## config.mk

```make
export PLATFORM = asap7
export DESIGN_NAME = renode_apb3_manager_bridge_flat
export DESIGN_NICKNAME = d
export VERILOG_FILES = /design/src/rtl/renode_apb3_manager_bridge_pkg.sv /design/src/rtl/renode_apb3_manager_bridge_if.sv /design/src/rtl/renode_apb3_manager_bridge_timeout_counter.sv /design/src/rtl/renode_apb3_manager_bridge.sv /design/src/flat_wrapper.sv
export SDC_FILE = /design/constraint.sdc
export NUM_CORES = 1
export LEC_CHECK = 0
export BUFFER_PORTS_ARGS = -buffer_cell BUFx2_ASAP7_75t_R
export CAP_MARGIN = 20
export CORE_AREA = 1 1 12.9 13.1
export CORNER = BC
export DETAILED_ROUTE_END_ITERATION = 8
export DIE_AREA = 0 0 13.9 14.1
export MAX_ROUTING_LAYER = M5
export PLACE_DENSITY = 0.77
export SYNTH_ARGS = -nofsm -noshare
export SYNTH_HDL_FRONTEND = slang
export SYNTH_HIERARCHICAL = 1
export SYNTH_MINIMUM_KEEP_SIZE = 0
export SYNTH_SLANG_ARGS = --single-unit
export TNS_END_PERCENT = 50
```

## constraint.sdc

```tcl
# times in ps, capacitances in fF
create_clock -name pclk -period 430 [get_ports pclk]
set_input_delay 43 -clock pclk [delete_from_list [all_inputs] [get_ports pclk]]
set_output_delay 43 -clock pclk [all_outputs]
set_load 1 [all_outputs]
```

## src/rtl/renode_apb3_manager_bridge_pkg.sv

```systemverilog
// Shared types for the APB3 manager bridge: FSM state, response record and
// the timeout-counter width rule.
package renode_apb3_manager_bridge_pkg;

    localparam int unsigned MaxDataWidth = 32;

    typedef enum logic [1:0] {
        IDLE   = 2'd0,
        SETUP  = 2'd1,
        ACCESS = 2'd2,
        RESP   = 2'd3
    } apb3_mgr_state_e;

    typedef struct packed {
        logic [MaxDataWidth-1:0] rdata;
        logic                    err;
        logic                    timeout;
    } apb3_rsp_t;

    // A limit of 0 disables the timeout, but the counter still needs one bit.
    function automatic int unsigned cnt_width(input int unsigned limit);
        return (limit == 0) ? 1 : $clog2(limit + 1);
    endfunction

endpackage

```

## src/rtl/renode_apb3_manager_bridge_if.sv

```systemverilog
// Request/response channel plus APB3 signals seen by the manager bridge.
interface renode_apb3_manager_bridge_if #(
    parameter int AddressWidth = 20,
    parameter int DataWidth    = 32
);
    logic                    req_valid;
    logic                    req_ready;
    logic [AddressWidth-1:0] req_addr;
    logic                    req_write;
    logic [DataWidth-1:0]    req_wdata;

    logic                    rsp_valid;
    logic                    rsp_ready;
    logic [DataWidth-1:0]    rsp_rdata;
    logic                    rsp_err;
    logic                    rsp_timeout;

    logic [AddressWidth-1:0] paddr;
    logic                    pselx;
    logic                    penable;
    logic                    pwrite;
    logic [DataWidth-1:0]    pwdata;
    logic [DataWidth-1:0]    prdata;
    logic                    pready;
    logic                    pslverr;

    modport master (
        input  req_valid, req_addr, req_write, req_wdata, rsp_ready,
               prdata, pready, pslverr,
        output req_ready, rsp_valid, rsp_rdata, rsp_err, rsp_timeout,
               paddr, pselx, penable, pwrite, pwdata
    );

    modport slave (
        output req_valid, req_addr, req_write, req_wdata, rsp_ready,
               prdata, pready, pslverr,
        input  req_ready, rsp_valid, rsp_rdata, rsp_err, rsp_timeout,
               paddr, pselx, penable, pwrite, pwdata
    );
endinterface

```

## src/rtl/renode_apb3_manager_bridge_timeout_counter.sv

```systemverilog
// Counts ACCESS cycles without pready; flags the last allowed cycle.
module renode_apb3_timeout_counter
    import renode_apb3_manager_bridge_pkg::*;
#(
    parameter int unsigned Limit = 256
) (
    input  logic clk,
    input  logic rst_n,
    input  logic clear,
    input  logic enable,
    output logic expired
);
    localparam int unsigned CW = cnt_width(Limit);
    localparam logic [CW-1:0] LAST = (Limit == 0) ? '0 : CW'(Limit - 1);

    logic [CW-1:0] cnt;

    always_ff @(posedge clk or negedge rst_n) begin
        if (!rst_n)                    cnt <= '0;
        else if (clear)                cnt <= '0;
        else if (enable && cnt != '1)  cnt <= cnt + CW'(1);
    end

    assign expired = (Limit != 0) && (cnt == LAST);
endmodule

```

## src/rtl/renode_apb3_manager_bridge.sv

```systemverilog
// Valid/ready request channel to APB3 manager: SETUP/ACCESS sequencing,
// wait states, PSLVERR, misalignment rejection and bounded-wait timeout.
module renode_apb3_manager_bridge
    import renode_apb3_manager_bridge_pkg::*;
#(
    parameter int AddressWidth  = 20,
    parameter int DataWidth     = 32,
    parameter int TimeoutCycles = 256
) (
    input  logic pclk,
    input  logic presetn,
    renode_apb3_manager_bridge_if.master bus
);
    localparam int LSB = $clog2(DataWidth / 8);
    localparam logic [AddressWidth-1:0] AMASK = AddressWidth'((1 << LSB) - 1);

    apb3_mgr_state_e state, state_nxt;
    apb3_rsp_t       rsp_q, rsp_d;
    logic            load_bus, cnt_clear, cnt_en, expired;
    logic            accept, misaligned;

    assign accept     = bus.req_valid && bus.req_ready;
    assign misaligned = |(bus.req_addr & AMASK);

    always_comb begin
        state_nxt = state;
        rsp_d     = rsp_q;
        load_bus  = 1'b0;
        cnt_clear = 1'b0;
        cnt_en    = 1'b0;
        case (state)
            IDLE: begin
                if (accept) begin
                    if (misaligned) begin
                        rsp_d     = '{rdata: '0, err: 1'b1, timeout: 1'b0};
                        state_nxt = RESP;
                    end else begin
                        load_bus  = 1'b1;
                        state_nxt = SETUP;
                    end
                end
            end
            SETUP: begin
                cnt_clear = 1'b1;
                state_nxt = ACCESS;
            end
            ACCESS: begin
                if (bus.pready) begin
                    // Error reads return zero rather than whatever the completer drove.
                    rsp_d.rdata   = (!bus.pwrite && !bus.pslverr) ?
                                    MaxDataWidth'(bus.prdata) : '0;
                    rsp_d.err     = bus.pslverr;
                    rsp_d.timeout = 1'b0;
                    state_nxt     = RESP;
                end else if (expired) begin
                    rsp_d     = '{rdata: '0, err: 1'b1, timeout: 1'b1};
                    state_nxt = RESP;
                end else begin
                    cnt_en = 1'b1;
                end
            end
            RESP: begin
                if (bus.rsp_ready) state_nxt = IDLE;
            end
            default: state_nxt = IDLE;
        endcase
    end

    always_ff @(posedge pclk or negedge presetn) begin
        if (!presetn) begin
            state <= IDLE;
            rsp_q <= '0;
        end else begin
            state <= state_nxt;
            rsp_q <= rsp_d;
        end
    end

    // Bus address/data only move on a real transfer, so they hold across rejects.
    always_ff @(posedge pclk or negedge presetn) begin
        if (!presetn) begin
            bus.paddr  <= '0;
            bus.pwrite <= 1'b0;
            bus.pwdata <= '0;
        end else if (load_bus) begin
            bus.paddr  <= bus.req_addr;
            bus.pwrite <= bus.req_write;
            bus.pwdata <= bus.req_wdata;
        end
    end

    assign bus.req_ready   = presetn && (state == IDLE);
    assign bus.pselx       = (state == SETUP) || (state == ACCESS);
    assign bus.penable     = (state == ACCESS);
    assign bus.rsp_valid   = (state == RESP);
    assign bus.rsp_rdata   = rsp_q.rdata[DataWidth-1:0];
    assign bus.rsp_err     = rsp_q.err;
    assign bus.rsp_timeout = rsp_q.timeout;

    renode_apb3_timeout_counter #(.Limit(TimeoutCycles)) u_tmo (
        .clk     (pclk),
        .rst_n   (presetn),
        .clear   (cnt_clear),
        .enable  (cnt_en),
        .expired (expired)
    );
endmodule
```

## src/flat_wrapper.sv

```systemverilog
// flat-port wrapper written by rule: the top's interface ports become plain ports
module renode_apb3_manager_bridge_flat import renode_apb3_manager_bridge_pkg::*;
#(
    parameter int AddressWidth  = 20,
    parameter int DataWidth     = 32,
    parameter int TimeoutCycles = 256
)
  (pclk, presetn, bus_req_valid, bus_req_addr, bus_req_write, bus_req_wdata, bus_rsp_ready, bus_prdata, bus_pready, bus_pslverr, bus_req_ready, bus_rsp_valid, bus_rsp_rdata, bus_rsp_err, bus_rsp_timeout, bus_paddr, bus_pselx, bus_penable, bus_pwrite, bus_pwdata);
  renode_apb3_manager_bridge_if #(.AddressWidth(AddressWidth), .DataWidth(DataWidth)) bus_i ();
  input  logic pclk;
  input  logic presetn;
  input wire logic [$bits(bus_i.req_valid)-1:0] bus_req_valid;
  input wire logic [$bits(bus_i.req_addr)-1:0] bus_req_addr;
  input wire logic [$bits(bus_i.req_write)-1:0] bus_req_write;
  input wire logic [$bits(bus_i.req_wdata)-1:0] bus_req_wdata;
  input wire logic [$bits(bus_i.rsp_ready)-1:0] bus_rsp_ready;
  input wire logic [$bits(bus_i.prdata)-1:0] bus_prdata;
  input wire logic [$bits(bus_i.pready)-1:0] bus_pready;
  input wire logic [$bits(bus_i.pslverr)-1:0] bus_pslverr;
  output wire logic [$bits(bus_i.req_ready)-1:0] bus_req_ready;
  output wire logic [$bits(bus_i.rsp_valid)-1:0] bus_rsp_valid;
  output wire logic [$bits(bus_i.rsp_rdata)-1:0] bus_rsp_rdata;
  output wire logic [$bits(bus_i.rsp_err)-1:0] bus_rsp_err;
  output wire logic [$bits(bus_i.rsp_timeout)-1:0] bus_rsp_timeout;
  output wire logic [$bits(bus_i.paddr)-1:0] bus_paddr;
  output wire logic [$bits(bus_i.pselx)-1:0] bus_pselx;
  output wire logic [$bits(bus_i.penable)-1:0] bus_penable;
  output wire logic [$bits(bus_i.pwrite)-1:0] bus_pwrite;
  output wire logic [$bits(bus_i.pwdata)-1:0] bus_pwdata;
  assign bus_i.req_valid = bus_req_valid;
  assign bus_i.req_addr = bus_req_addr;
  assign bus_i.req_write = bus_req_write;
  assign bus_i.req_wdata = bus_req_wdata;
  assign bus_i.rsp_ready = bus_rsp_ready;
  assign bus_i.prdata = bus_prdata;
  assign bus_i.pready = bus_pready;
  assign bus_i.pslverr = bus_pslverr;
  assign bus_req_ready = bus_i.req_ready;
  assign bus_rsp_valid = bus_i.rsp_valid;
  assign bus_rsp_rdata = bus_i.rsp_rdata;
  assign bus_rsp_err = bus_i.rsp_err;
  assign bus_rsp_timeout = bus_i.rsp_timeout;
  assign bus_paddr = bus_i.paddr;
  assign bus_pselx = bus_i.pselx;
  assign bus_penable = bus_i.penable;
  assign bus_pwrite = bus_i.pwrite;
  assign bus_pwdata = bus_i.pwdata;
  renode_apb3_manager_bridge #(.AddressWidth(AddressWidth), .DataWidth(DataWidth), .TimeoutCycles(TimeoutCycles)) u_core (.pclk(pclk), .presetn(presetn), .bus(bus_i));
endmodule
```

After elaboration in Yosys (flattened, before gate mapping)
Cells that the tools add are included.
- bits in registers: 98
- output and inout port bits: 91
- input bits: 91
- reduce and logical (&&, ||, !) cells: 13
- add/sub/neg operators: 1
- equal/unequal tests: 9
- mux-type cells: 21
- operator list (cell ; count):
    2-to-1 mux 34 bit ; 4
    one-hot mux 34 bit (2 select lines) ; 1
    2-to-1 mux 32 bit ; 1
    2-to-1 mux 9 bit ; 2
    2-to-1 mux 2 bit ; 5
    adder 9 x 1 -> 9 bit (second input constant) ; 1
    == test 9 x 8 -> 1 bit (second input constant) ; 1
    inequality test 9 bit (second input constant) ; 1
    one-hot mux 2 bit (4 select lines) ; 1
    2-to-1 mux 1 bit ; 7
    == test 2 bit (second input constant) ; 2
    logical AND 1 bit ; 4
    inequality test 2 x 1 -> 1 bit (second input constant) ; 2
    AND reduction 4 bit ; 1
    nonzero test 2 bit ; 2
    inequality test 3 x 2 -> 1 bit (second input constant) ; 1
    AND reduction 3 bit ; 1
    == test 2 x 1 -> 1 bit (second input constant) ; 1
    zero test 1 bit ; 2
    zero test 2 bit ; 1
    inequality test 2 bit (second input constant) ; 1
    OR reduction 2 bit ; 1
    logical OR 1 bit ; 1

Depth between registers and ports, before layout
Gate-level depths: netlist of run 1.
- depth after elaboration: 7
- depth in mapped cells: 9

By module
The synthesis of run 1 kept the hierarchy.
- modules (own cells, without submodules) (module ; sequential area each (sq um) ; area an instance (sq um) ; instances ; cells an instance):
    renode_apb3_manager_bridge ; 33.738 ; 57.576 ; 1 ; 371
    renode_apb3_timeout_counter ; 3.412 ; 8.981 ; 1 ; 59

Least setup slack after synthesis of run 1
No wires, ideal clock.
- path kind: flip-flop to flip-flop
- from: reg u_core.u_tmo.cnt[0]
- to: reg u_core.u_tmo.cnt[1]
- library setup time: 14.7 ps
- period minus slack after synthesis: 225.9 ps
- data arrival time: 211.2 ps
- data required time: 415.3 ps
- cell stages (with the launch flop): 9
- slack: 204.1 ps
- cells stage by stage: DFFASRHQNx1 > NOR3x1 > AND5x2 > NOR2x1 > AND3x1 > BUFx6f > INVx1 > OA211x2 > AO211x2
- word-level cells in the longest chain between the ends: 6
- ends and longest elaborated chain (what ; line ; RTL):
    start, declared ; renode_apb3_manager_bridge_timeout_counter.sv:16 ; logic [CW-1:0] cnt;
    start signal, assigned ; renode_apb3_manager_bridge_timeout_counter.sv:21 ; else if (enable && cnt != '1) cnt <= cnt + CW'(1);
    == test 9 x 8 -> 1 bit ; renode_apb3_manager_bridge_timeout_counter.sv:24 ; assign expired = (Limit != 0) && (cnt == LAST);
    via u_core.expired ; renode_apb3_manager_bridge.sv:19 ; logic load_bus, cnt_clear, cnt_en, expired;
    2-to-1 mux 1 bit ; renode_apb3_manager_bridge.sv:55 ; end else if (expired) begin
    2-to-1 mux 1 bit ; renode_apb3_manager_bridge.sv:48 ; if (bus.pready) begin
    2-to-1 mux 1 bit ; renode_apb3_manager_bridge.sv:31 ; case (state)
    via u_core.cnt_en ; renode_apb3_manager_bridge.sv:19 ;
    logical AND 1 bit ; renode_apb3_manager_bridge_timeout_counter.sv:21 ;
    nonzero test 2 bit (no source line) ; -- ;
The timed path passes the listed nets, and every way through them passes these cells. The select of a mux whose other input is x is not followed.
A chain may end at the register's enable or synchronous reset.

Worst setup path after layout of run 1
- from: reg u_core.state[0]
- to: reg u_core/bus.paddr[17] (netlist name)
- word-level cells in the longest chain between the ends: 5
- ends and longest elaborated chain (what ; line ; RTL):
    start, declared ; renode_apb3_manager_bridge.sv:17 ; apb3_mgr_state_e state, state_nxt;
    start signal, assigned ; renode_apb3_manager_bridge.sv:74 ; state <= state_nxt;
    zero test 2 bit * ; renode_apb3_manager_bridge.sv:31, renode_apb3_manager_bridge.sv:92 ;
    logical AND 1 bit ; renode_apb3_manager_bridge.sv:92 ; assign bus.req_ready = presetn && (state == IDLE);
    logical AND 1 bit ; renode_apb3_manager_bridge.sv:22 ; assign accept = bus.req_valid && bus.req_ready;
    2-to-1 mux 1 bit ; renode_apb3_manager_bridge.sv:33 ; if (accept) begin
    2-to-1 mux 1 bit * ; renode_apb3_manager_bridge.sv:31 ;
Mark *: on every way between the ends. The rest lies on a longest branch, timed or not.

==> reports/results.txt, run 1 <==
run status: completed
Placed Cells: 767
DR iter-0 viols: 146
initial core utilization: 47.4%
drt total wl: 1500 um
slowest stage delay, CP: 70 ps
area growth from synthesis to layout: 28.5%
worst path cell trace: AND4x2 > BUFx3 > AOI21x1 > AO21x1
design area: 85.5 um^2
Worst Path Required: 473 ps
die footprint: 196 um^2
Die Wd: 13.9 um
drt pass-1 iters: 4
Root Buffer Master: BUFx4
DP Area: 83.8 um^2
largest net degree at the start of global routing: 101
fmax: 3910 MHz
Non-Filler Instances: 783
Hold Crit Depth: 2
Skew-Pair Late Insertion Delay: 48 ps
post-detail-place hpwl: 1120 um
worst-margin pin slew: 156 ps
r2r setup slk: 174 ps
Worst setup SP type: flip-flop
count of cell types in the netlist: 33
Max stage delay cell, worst path: AND4x2
RSZ-0062 raised after global routing: no
hold endpoint: u_core/bus.rsp_rdata[18]$_DFFE_PN0P_
Synth Register Bits: 98
Fin. Hold Viols: 0
Slew Limit Fails: 0
Antenna Cells: 0
H-tree Lvls: 3
DR WL M4: 156 um
Final setup viols: 0
first-pass GRT wire length: 2390 um
mapped cell area: 66.6 um^2
syn avg cell area: 0.155 um^2
Nets: 782
cts repair resizes: 0
yosys warns: 34
Max Buffers Root-to-Sink: 2
Core Util, Final: 60.9%
Static Leak: 36.9 nW
critical path class: reg2reg
via count: 5106
Core Area: 140 um^2
CP Max Fanout: 35
R2R Path End: u_core/bus.paddr[17]$_DFFE_PN0P_
total gr overflow: 0
Top Ports: 182
M3 wire length: 695 um
M2 Wirelength: 550 um
Mapped Cells: 430
Power Dens Cells: 16400 nW/um^2
Slew Limit Headroom: 51.4%
port bufs: 181
worst r2r path cells: 4
die height: 14.1 um
Worst-path clk slew: 20 ps
CTS buffer count: 9
Total GRT Usage: 12.3%
sum of negative setup slack: 0 ps
row cnt: 44
crit path time final: 256 ps
min-delay src: bus_prdata[18]
vias in the first global route: 4812
Setup Skew: 2.98 ps
crit path DAT: 299 ps
Antenna Violating Nets Remaining: 0
GP Congestion: 0.616
peak supply drop: 0.00345 V
max_cap viols: 0
DRC: 0
RR Startpoint: u_core/state[0]$_DFFE_PN0P_
share of cells above drive strength 1: 33.1%
vias per inst: 6.52
clock sink total: 98
Period Utilization, post-route: 59.5%
Post-CTS Setup Bufs: 0
Setup crit end kind: flip-flop
Avg WL per Cell: 1.91 um
sequential cell area fraction in the yosys report: 55.8%
Hold Path Class: in2reg
CTS tree: done
==> metrics by stage <==
step	hold WS (ps)	total power [mW]	setup WS (ps)
2_1_floorplan	26.1	1.02	204
3_3_place_gp	40.5	1.21	185
3_5_place_dp	40.9	1.23	179
4_1_cts	2.82	1.42	177
5_1_grt	0.806	1.46	167
6_report	4.33	1.41	174
==> logic make-up (layout without fill, tap and decap cells) <==
group / Yosys count / count (layout) / synth area share, %
other: 2 / 98 / 0.131
and+or+nand+nor: 42 / 42 / 6.59
AOI/OAI and AO/OA: 156 / 156 / 26.2
DFF: 98 / 98 / 55.8
buffers and inverters: 132 / 301 / 11.3
==> routing by layer <==
layer	vias to the layer above	GRT usage, %	part of all wire, %
M7	-	-	0
M6	0	-	0
M5	0	4.31	6.5
M4	107	2.77	10
M3	384	17.9	46
M2	2759	21.7	37
M1	1856	-	-
==> flip-flops by register name (all words and copies together) (netlist names) <==
register and cells:
u_core/bus.rsp_rdata 32, u_core/bus.pwdata 32, u_core/bus.pwrite 1, u_core/bus.rsp_err 1, u_core/bus.paddr 20, u_core/state 2, u_core/bus.rsp_timeout 1, u_core/u_tmo/cnt 9
==> cell usage after synthesis (all sizes together) <==
cell / count / area (um^2)
INV: 101 / 4.42
DFFASRHQN: 98 / 37.1
AOI21: 57 / 6.65
AO21: 52 / 4.69
AO32: 33 / 3.85
BUF: 31 / 3.11
NOR2: 6 / 0.525
OR3: 6 / 0.525
AND2: 5 / 0.496
AND4: 5 / 0.510
OR4: 5 / 0.510
NAND2: 4 / 0.408
OA211: 4 / 0.467
OR2: 4 / 0.350
AOI211: 3 / 0.525
NOR3: 3 / 0.481
AND3: 2 / 0.175
AND5: 2 / 0.408
AOI221: 2 / 0.408
TIEHI: 2 / 0.0875
AO211: 1 / 0.233
AO221: 1 / 0.146
OA21: 1 / 0.102
OA31: 1 / 0.219
OAI21: 1 / 0.117
==> how the worst max path moves through the flow <==
stage / start / end
4_1_cts: u_core/u_tmo/cnt[0]$_DFFE_PN0P_ / u_core/bus.rsp_rdata[0]$_DFFE_PN0P_
3_3_place_gp: u_core/u_tmo/cnt[0]$_DFFE_PN0P_ / u_core/bus.rsp_rdata[0]$_DFFE_PN0P_
3_5_place_dp: u_core/u_tmo/cnt[0]$_DFFE_PN0P_ / u_core/u_tmo/cnt[6]$_DFFE_PN0P_
5_1_grt: u_core/u_tmo/cnt[0]$_DFFE_PN0P_ / u_core/bus.rsp_rdata[3]$_DFFE_PN0P_
6_report: u_core/state[0]$_DFFE_PN0P_ / u_core/bus.paddr[17]$_DFFE_PN0P_
2_1_floorplan: u_core/u_tmo/cnt[0]$_DFFE_PN0P_ / u_core/u_tmo/cnt[1]$_DFFE_PN0P_
==> layout make-up <==
class                   instances  area (um^2)
well taps                      88         2.57
clock buffers                  14         1.55
inverters                     101         4.42
repair buffers                185         13.6
multi-input cells             198         21.9
fillers                       767         55.0
flip-flops and latches         98         37.1
clock inverters                 1        0.102
tie cells                      98         4.29
==> critical path, delay by kind of cell, from the launching register on <==
| kind | cells | cell delay [ps] |
|---|---|---|
| buffers and inverters | 1 | 60 |
| and+or+nand+nor | 1 | 70 |
| DFF | 1 | 66 |
| AOI/OAI and AO/OA | 2 | 33 |
==> power by group <==
group / leakage [nW] / internal, mW / switching (mW) / total, mW
combinational: 24.3 / 0.307 / 0.266 / 0.573
sequential: 11.2 / 0.527 / 0.112 / 0.638
clock: 1.28 / 0.0870 / 0.108 / 0.195
==> what timing repair did <==
item	4_1_cts	5_1_grt
endpoints found under the setup margin	0	0
hold endpoints to repair	1	0
hold buffers	1	0
==> placed cells by master, fill, tap and decap left out, drive strengths merged <==
master	count
AND2	5
AND3	2
AND4	5
AND5	2
AO21	52
AO211	1
AO221	1
AO32	33
AOI21	57
AOI211	3
AOI221	2
BUF	199
DFFASRHQN	98
INV	102
NAND2	4
NOR2	6
NOR3	3
OA21	1
OA211	4
OA31	1
OAI21	1
OR2	4
OR3	6
OR4	5
TIEHI	98
(Power assumes the default switching activity.)
==> inputs of run 2 (changes only) <==
--- a/config.mk
+++ b/config.mk
@@ -5,14 +5,15 @@
 export SDC_FILE = /design/constraint.sdc
 export NUM_CORES = 1
 export LEC_CHECK = 0
+export ABC_AREA = 1
 export BUFFER_PORTS_ARGS = -buffer_cell BUFx2_ASAP7_75t_R
 export CAP_MARGIN = 20
-export CORE_AREA = 1 1 12.9 13.1
+export CORE_AREA = 1 1 13.6 13.8
 export CORNER = BC
 export DETAILED_ROUTE_END_ITERATION = 8
-export DIE_AREA = 0 0 13.9 14.1
+export DIE_AREA = 0 0 14.6 14.8
 export MAX_ROUTING_LAYER = M5
-export PLACE_DENSITY = 0.77
+export PLACE_DENSITY = 0.78
 export SYNTH_ARGS = -nofsm -noshare
 export SYNTH_HDL_FRONTEND = slang
 export SYNTH_HIERARCHICAL = 1
==> constraint.sdc (replaced) <==
# times in ps, capacitances in fF
create_clock -name pclk -period 230 [get_ports pclk]
set_input_delay 23 -clock pclk [delete_from_list [all_inputs] [get_ports pclk]]
set_output_delay 23 -clock pclk [all_outputs]
set_load 1 [all_outputs]
==> run 2 against run 1 <==
Sequential share of layout area fell by 9.5 points; flip-flop and latch count did not move; clock skew rose by 0.88 ps; first-iteration DRC count fell by 6.2%; total power rose by 84%; setup slack got worse by 170 ps; combinational power rose by 120%; count of clock-buffer cells in the layout fell by 3; non-clock buffer count rose by 190; critical path depth rose by 8; via count rose by 17%.
==> reports/results.txt, run 2 <==
yosys warns: 34 (unchanged)
Slew Limit Fails: 0 (unchanged)
Static Leak: 53.9 nW (+46%)
Fill cells: 733 (-4.4%)
drt pass-1 iters: 3 (-1)
DR WL M4: 142 um (-9.0%)
crit path time final: 223 ps (-32.5 ps)
CP Max Fanout: 7 (-80%)
share of cells above drive strength 1: 42.0% (+8.9 points)
Core Util, Final: 68.9% (+8.0 points)
clock sink total: 98 (unchanged)
mapped cell area: 74.7 um^2 (+12%)
Fin. Hold Viols: 0 (unchanged)
DR iter-0 viols: 137 (-6.2%)
peak supply drop: 0.00895 V (+160%)
vias in the first global route: 5971 (+24%)
Comb power frac: 48.7% (+8.0 points)
Nets: 1079 (+38%)
area growth from synthesis to layout: 46.6%
drt total wl: 1690 um (+12%)
port bufs: 181 (unchanged)
M3 wire length: 853 um (+23%)
post-detail-place hpwl: 1160 um (+3.6%)
largest net degree at the start of global routing: 99 (-2.0%)
most frequent cells in the layout: BUFx2, INVx1, DFFASRHQNx1, TIEHIx1, OAI21x1
die footprint: 216 um^2 (+10%)
Sw Ratio: 41.4% (+6.9 points)
CTS buffer count: 9 (unchanged)
Worst setup SP type: flip-flop
Setup WS post-layout: 6.75 ps (-168 ps)
share of Yosys cell area claimed by the top area cell type: 49.7% (-6.1 points)
H-tree Lvls: 3 (unchanged)
first-pass GRT wire length: 2660 um (+12%)
syn avg cell area: 0.141 um^2 (-8.9%)
count of cell types in the netlist: 23 (-30%)
run status: completed
Internal: 1.52 mW (+65%)
async set or reset register ratio after synthesis: 100% (unchanged)
Setup crit end kind: flip-flop
leading cell type in the layout, fill and taps excluded: BUFx2
Synth area leader: DFFASRHQNx1
GP Congestion: 0.591 (-4.0%)
Mapped Cells: 530 (+23%)
most frequent CP cell: NAND2x1
critical path class: reg2reg
RSZ-0062 raised after global routing: no
most common cell in the synthesized netlist: INVx1
slowest stage delay, CP: 52 ps (-18 ps)
Slew Limit Headroom: 37.4% (-14 points)
Antenna Violating Nets Remaining: 0 (unchanged)
Power Dens Cells: 23600 nW/um^2 (+44%)
Hold Path Class: in2reg
initial core utilization: 47.0% (-0.38 points)
Commonest cells post-synth: INVx1, DFFASRHQNx1, OAI21x1
Clk pwr share: 15.4% (+1.5 points)
Skew-Pair Late Insertion Delay: 50 ps (+2 ps)
Synth Register Bits: 98 (unchanged)
CTS tree: done
Top Ports: 182 (unchanged)
DP Worst Slack: 10.4 ps (-169 ps)
Total GRT Usage: 12.5% (+0.16 points)
Root Buffer Master: BUFx4
vias per inst: 5.51 (-16%)
Worst-path clk slew: 23 ps (+2 ps)
worst path cell trace: NOR2x1 > NAND2x1 > NOR2x2 > AND2x4 > INVx4 > NAND3x2 > INVx3 > INVx2 > AOI21x1 > BUFx3 > NAND3x1 > NAND2x1
Main synth FF type: DFFASRHQNx1
Setup Skew: 3.86 ps (+0.876 ps)
Non-Filler Instances: 1087 (+39%)
Synth area leaders: DFFASRHQNx1, OAI21x1, INVx1
sequential cell area fraction in the yosys report: 49.7% (-6.1 points)
Reg power frac: 35.9% (-9.5 points)
crit path DAT: 259 ps (-39 ps)
Die Wd: 14.6 um (+5.0%)
final total power: 2.59 mW (+84%)
M2 Wirelength: 575 um (+4.5%)
Placed Cells: 901 (+17%)
Switch Pwr: 1.07 mW (+120%)
via count: 5987 (+17%)
row cnt: 47 (+6.8%)
Worst Path Required: 266 ps (-207 ps)
max_cap viols: 0 (unchanged)
total gr overflow: 0 (unchanged)
Avg WL per Cell: 1.55 um (-19%)
Max Buffers Root-to-Sink: 2 (unchanged)
Antenna Cells: 0 (unchanged)
worst-margin pin slew: 200 ps (+44.7 ps)
Period Utilization, post-route: 97.1% (+38 points)
Max stage delay cell, worst path: DFFASRHQNx1
Core Area: 159 um^2 (+13%)
DRC: 0 (unchanged)
Final setup viols: 0 (unchanged)
die height: 14.8 um (+5.0%)
fmax: 4480 MHz (+15%)
-- run 2: cell count changes in the layout (fill, tap and decap cells not counted), moves of 33 or more --
cell	change
BUFx2	+163
OAI21x1	+92
NAND2x1	+58
INVx1	+57
AOI21x1	-46
AO21x1	-40
NAND3x1	+35
AO32x1	-33
-- run 2: area by class of cell --
| class | instances | area, um^2 | share of cell area (%) |
|---|---|---|---|
| clock buffers | 11 | 1.33 | 1.21 |
| inverters | 163 | 7.29 | 6.65 |
| flip-flops and latches | 98 | 37.1 | 33.9 |
| multi-input cells | 243 | 27.8 | 25.4 |
| clock inverters | 5 | 0.714 | 0.652 |
| tie cells | 98 | 4.29 | 3.91 |
| well taps | 94 | 2.74 | 2.50 |
| repair buffers | 375 | 28.3 | 25.8 |
-- run 2: worst paths after layout --
path,startpoint,slack [ps],to,depth (start not counted)
worst min-delay path,bus_prdata[28],3,u_core/bus.rsp_rdata[28]$_DFFE_PN0P_,4
min in group asynchronous,presetn,4,u_core/u_tmo/cnt[7]$_DFFE_PN0P_,3
worst min register to register,u_core/bus.rsp_rdata[6]$_DFFE_PN0P_,38,u_core/bus.rsp_rdata[6]$_DFFE_PN0P_,1
worst max register to register,u_core/u_tmo/cnt[5]$_DFFE_PN0P_,7,u_core/u_tmo/cnt[7]$_DFFE_PN0P_,12
max in group asynchronous,presetn,157,u_core/bus.rsp_err$_DFFE_PN0P_,3
worst max-delay path,u_core/u_tmo/cnt[5]$_DFFE_PN0P_,7,u_core/u_tmo/cnt[7]$_DFFE_PN0P_,12
-- run 2: what timing repair did --
item	4_1_cts	5_1_grt
resized for setup	0	1
hold endpoints to repair	85	18
setup endpoints to repair	0	3
hold buffers	157	10
setup buffers	0	3
-- run 2: routing by layer --
metal / vias up / part of all wire (%) / GRT usage (%)
M4: 114 / 8.4 / 2.84
M2: 3123 / 34 / 19.7
M7: - / 0 / -
M6: 0 / 0 / -
M3: 382 / 51 / 20.3
M5: 0 / 6.7 / 4.01
M1: 2368 / - / -
-- run 2: worst max-delay path, delay by kind of cell (launching register included) --
family / cells / cell delay, ps
compound gates: 1 / 16
simple gates: 7 / 90
buf+inv: 4 / 48
flops: 1 / 52
-- run 2: cell families (layout without fill, tap and decap cells) --
family / count (synthesis) / after routing / synth area share (%)
AOI/OAI and AO/OA: 107 / 107 / 16.6
buffers and inverters: 187 / 554 / 13.3
and+or+nand+nor: 135 / 135 / 20.0
other: 2 / 98 / 0.117
xor gates and xnor gates: 1 / 1 / 0.215
DFF: 98 / 98 / 49.7
-- run 2: power by group through the flow --
stage	Combinational, mW	Sequential, mW	Clock (mW)
finish	1.26	0.929	0.399
global route	1.33	0.941	0.420
CTS	1.24	0.928	0.401
detailed placement	1.17	0.946	0
global placement	1.17	0.943	0
floorplan	0.804	0.927	0
-- run 2: per-stage QoR --
step | hold WS, ps | instance area, um^2 | TNS (ps)
after detailed placement | 36.1 | 95.0 | 0
after global placement | 36.0 | 95.0 | 0
after global routing | 0.182 | 110 | 0
after floorplan | 6.10 | 79.2 | -38.3
final | 2.86 | 110 | 0
after CTS | 0.0608 | 109 | 0
==> inputs of run 3 (changes only) <==
--- a/config.mk
+++ b/config.mk
@@ -10,6 +10,7 @@
 export CAP_MARGIN = 20
 export CORE_AREA = 1 1 13.6 13.8
 export CORNER = BC
+export CTS_BUF_LIST = BUFx4_ASAP7_75t_R
 export DETAILED_ROUTE_END_ITERATION = 8
 export DIE_AREA = 0 0 14.6 14.8
 export MAX_ROUTING_LAYER = M5
==> run 3 against run 2 <==
Register-to-register slack about the same; combinational power about the same; total power fell by 1.7%; worst hold slack better by 0.47 ps; die area unchanged; setup slack better by 0.17 ps; critical path depth unchanged; sequential share of layout area about the same; via count is 0.63% higher; fmax about the same; core utilization down 0.092 points; largest power group unchanged.
==> reports/results.txt, run 3 (same netlist as run 2, synthesis figures left out) <==
Fill cells: 740 (+0.95%)
Antenna Violating Nets Remaining: 0 (unchanged)
RSZ-0062 raised after global routing: no
max_cap viols: 0 (unchanged)
port bufs: 181 (unchanged)
CP Max Fanout: 7 (unchanged)
Worst-path clk slew: 23 ps (about the same)
M2 Wirelength: 583 um (+1.4%)
run status: completed
worst-margin pin slew: 270 ps (+69.5 ps)
Fin. Hold Viols: 0 (unchanged)
Slew Limit Fails: 0 (unchanged)
Setup crit end kind: flip-flop
Nets: 1081 (+0.19%)
DR WL M4: 144 um (+1.4%)
Skew-Pair Late Insertion Delay: 50 ps (about the same)
Final setup viols: 0 (unchanged)
Antenna Cells: 0 (unchanged)
drt pass-1 iters: 3 (unchanged)
drt total wl: 1710 um (+1.4%)
DRC: 0 (unchanged)
Setup Skew: 3.85 ps (-0.00355 ps)
post-detail-place hpwl: 1160 um (unchanged)
Die Wd: 14.6 um (unchanged)
Core Area: 159 um^2 (unchanged)
area growth from synthesis to layout: 46.4%
DR iter-0 viols: 116 (-15%)
vias per inst: 5.53 (+0.45%)
Worst Path Required: 266 ps (about the same)
CTS buffer count: 9 (unchanged)
largest net degree at the start of global routing: 99 (unchanged)
Power Dens Cells: 23300 nW/um^2 (-1.5%)
Avg WL per Cell: 1.57 um (+1.2%)
final total power: 2.55 mW (-1.7%)
critical path class: reg2reg
CTS tree: done
total gr overflow: 0 (unchanged)
most frequent cells in the layout: BUFx2, INVx1, DFFASRHQNx1, TIEHIx1, OAI21x1
leading cell type in the layout, fill and taps excluded: BUFx2
clock sink total: 98 (unchanged)
Slew Limit Headroom: 15.7% (-22 points)
vias in the first global route: 5921 (-0.84%)
Static Leak: 53.7 nW (-0.42%)
peak supply drop: 0.00889 V (-0.70%)
final hold slack: 3.33 ps (+0.473 ps)
crit path time final: 223 ps (-0.167 ps)
row cnt: 47 (unchanged)
GP Congestion: 0.591 (unchanged)
share of cells above drive strength 1: 42.1% (+0.12 points)
initial core utilization: 47.0% (unchanged)
M3 wire length: 860 um (+0.82%)
fmax: 4480 MHz (about the same)
H-tree Lvls: 3 (unchanged)
Root Buffer Master: BUFx4
Period Utilization, post-route: 97.0% (about the same)
Top Ports: 182 (unchanged)
crit path DAT: 259 ps (about the same)
Hold Path Class: in2reg
Max Buffers Root-to-Sink: 2 (unchanged)
die height: 14.8 um (unchanged)
first-pass GRT wire length: 2660 um (-0.30%)
die footprint: 216 um^2 (unchanged)
via count: 6025 (+0.63%)
Total GRT Usage: 12.5% (about the same)
Worst setup SP type: flip-flop
==> run 3: cell types whose count changed in the layout (fill, tap and decap cells not counted) <==
| cell | before | now |
|---|---|---|
| INVx2 | 2 | 4 |
| BUFx2 | 348 | 350 |
| BUFx8 | 1 | 0 |
| BUFx12 | 1 | 0 |
==> run 3: critical path, stage by stage (launching register included) <==
cell,delay [ps]
DFFASRHQNx1,52
NOR2x1,17
NAND2x1,17
NOR2x2,12
AND2x4,16
INVx4,6
NAND3x2,10
INVx3,11
INVx2,6
AOI21x1,16
BUFx3,24
NAND3x1,9
NAND2x1,11
==> run 3: per-layer routing <==
metal | global-route usage [%] | share of wire, % | vias up
M6 | - | 0 | 0
M3 | 20.0 | 50 | 370
M7 | - | 0 | -
M1 | - | - | 2372
M2 | 19.9 | 34 | 3168
M5 | 4.40 | 7.0 | 0
M4 | 2.57 | 8.4 | 115
==> run 3: worst paths after layout <==
path,from,endpoint,slack (ps),cells after the start
worst max-delay path,u_core/u_tmo/cnt[5]$_DFFE_PN0P_,u_core/u_tmo/cnt[7]$_DFFE_PN0P_,7,12
max in group asynchronous,presetn,u_core/bus.rsp_err$_DFFE_PN0P_,127,4
min in group asynchronous,presetn,u_core/bus.pwdata[6]$_DFFE_PN0P_,10,4
worst min-delay path,bus_prdata[28],u_core/bus.rsp_rdata[28]$_DFFE_PN0P_,3,4
worst max register to register,u_core/u_tmo/cnt[5]$_DFFE_PN0P_,u_core/u_tmo/cnt[7]$_DFFE_PN0P_,7,12
worst min register to register,u_core/bus.rsp_rdata[6]$_DFFE_PN0P_,u_core/bus.rsp_rdata[6]$_DFFE_PN0P_,38,1
==> run 3: cell type report <==
class / instances / area [um^2] / area share [%]
Clock inverter: 7 / 0.831 / 0.760
Timing Repair Buffer: 377 / 28.4 / 26.0
Clock buffer: 9 / 0.919 / 0.840
Multi-Input combinational cell: 243 / 27.8 / 25.4
Sequential cell: 98 / 37.1 / 34.0
Tie cell: 98 / 4.29 / 3.92
Tap cell: 94 / 2.74 / 2.51
Inverter: 163 / 7.29 / 6.66
==> run 3: power by group <==
group	internal [mW]	switching (mW)
combinational	0.559	0.705
clock	0.115	0.237
sequential	0.798	0.133
total	1.47	1.07
==> run 3: timing repair <==
action	4_1_cts	5_1_grt
hold buffers	159	10
setup buffers	0	3
setup endpoints to repair	0	4
resized for setup	0	1
endpoints found under the hold margin	85	17
==> run 3: metrics by stage <==
| step | cell area [um^2] | TNS (ps) | setup WS (ps) | std cells | util (%) |
|---|---|---|---|---|---|
| 6_report | 109 | 0 | 6.91 | 1089 | 68.8 |
| 5_1_grt | 109 | 0 | 0.423 | 1089 | 68.8 |
| 4_1_cts | 108 | 0 | 4.08 | 1076 | 68.2 |
| 3_5_place_dp | 95.0 | 0 | 10.4 | 901 | 59.8 |
| 3_3_place_gp | 95.0 | 0 | 12.9 | 901 | 59.8 |
| 2_1_floorplan | 79.2 | -38.3 | -18.2 | 626 | - |
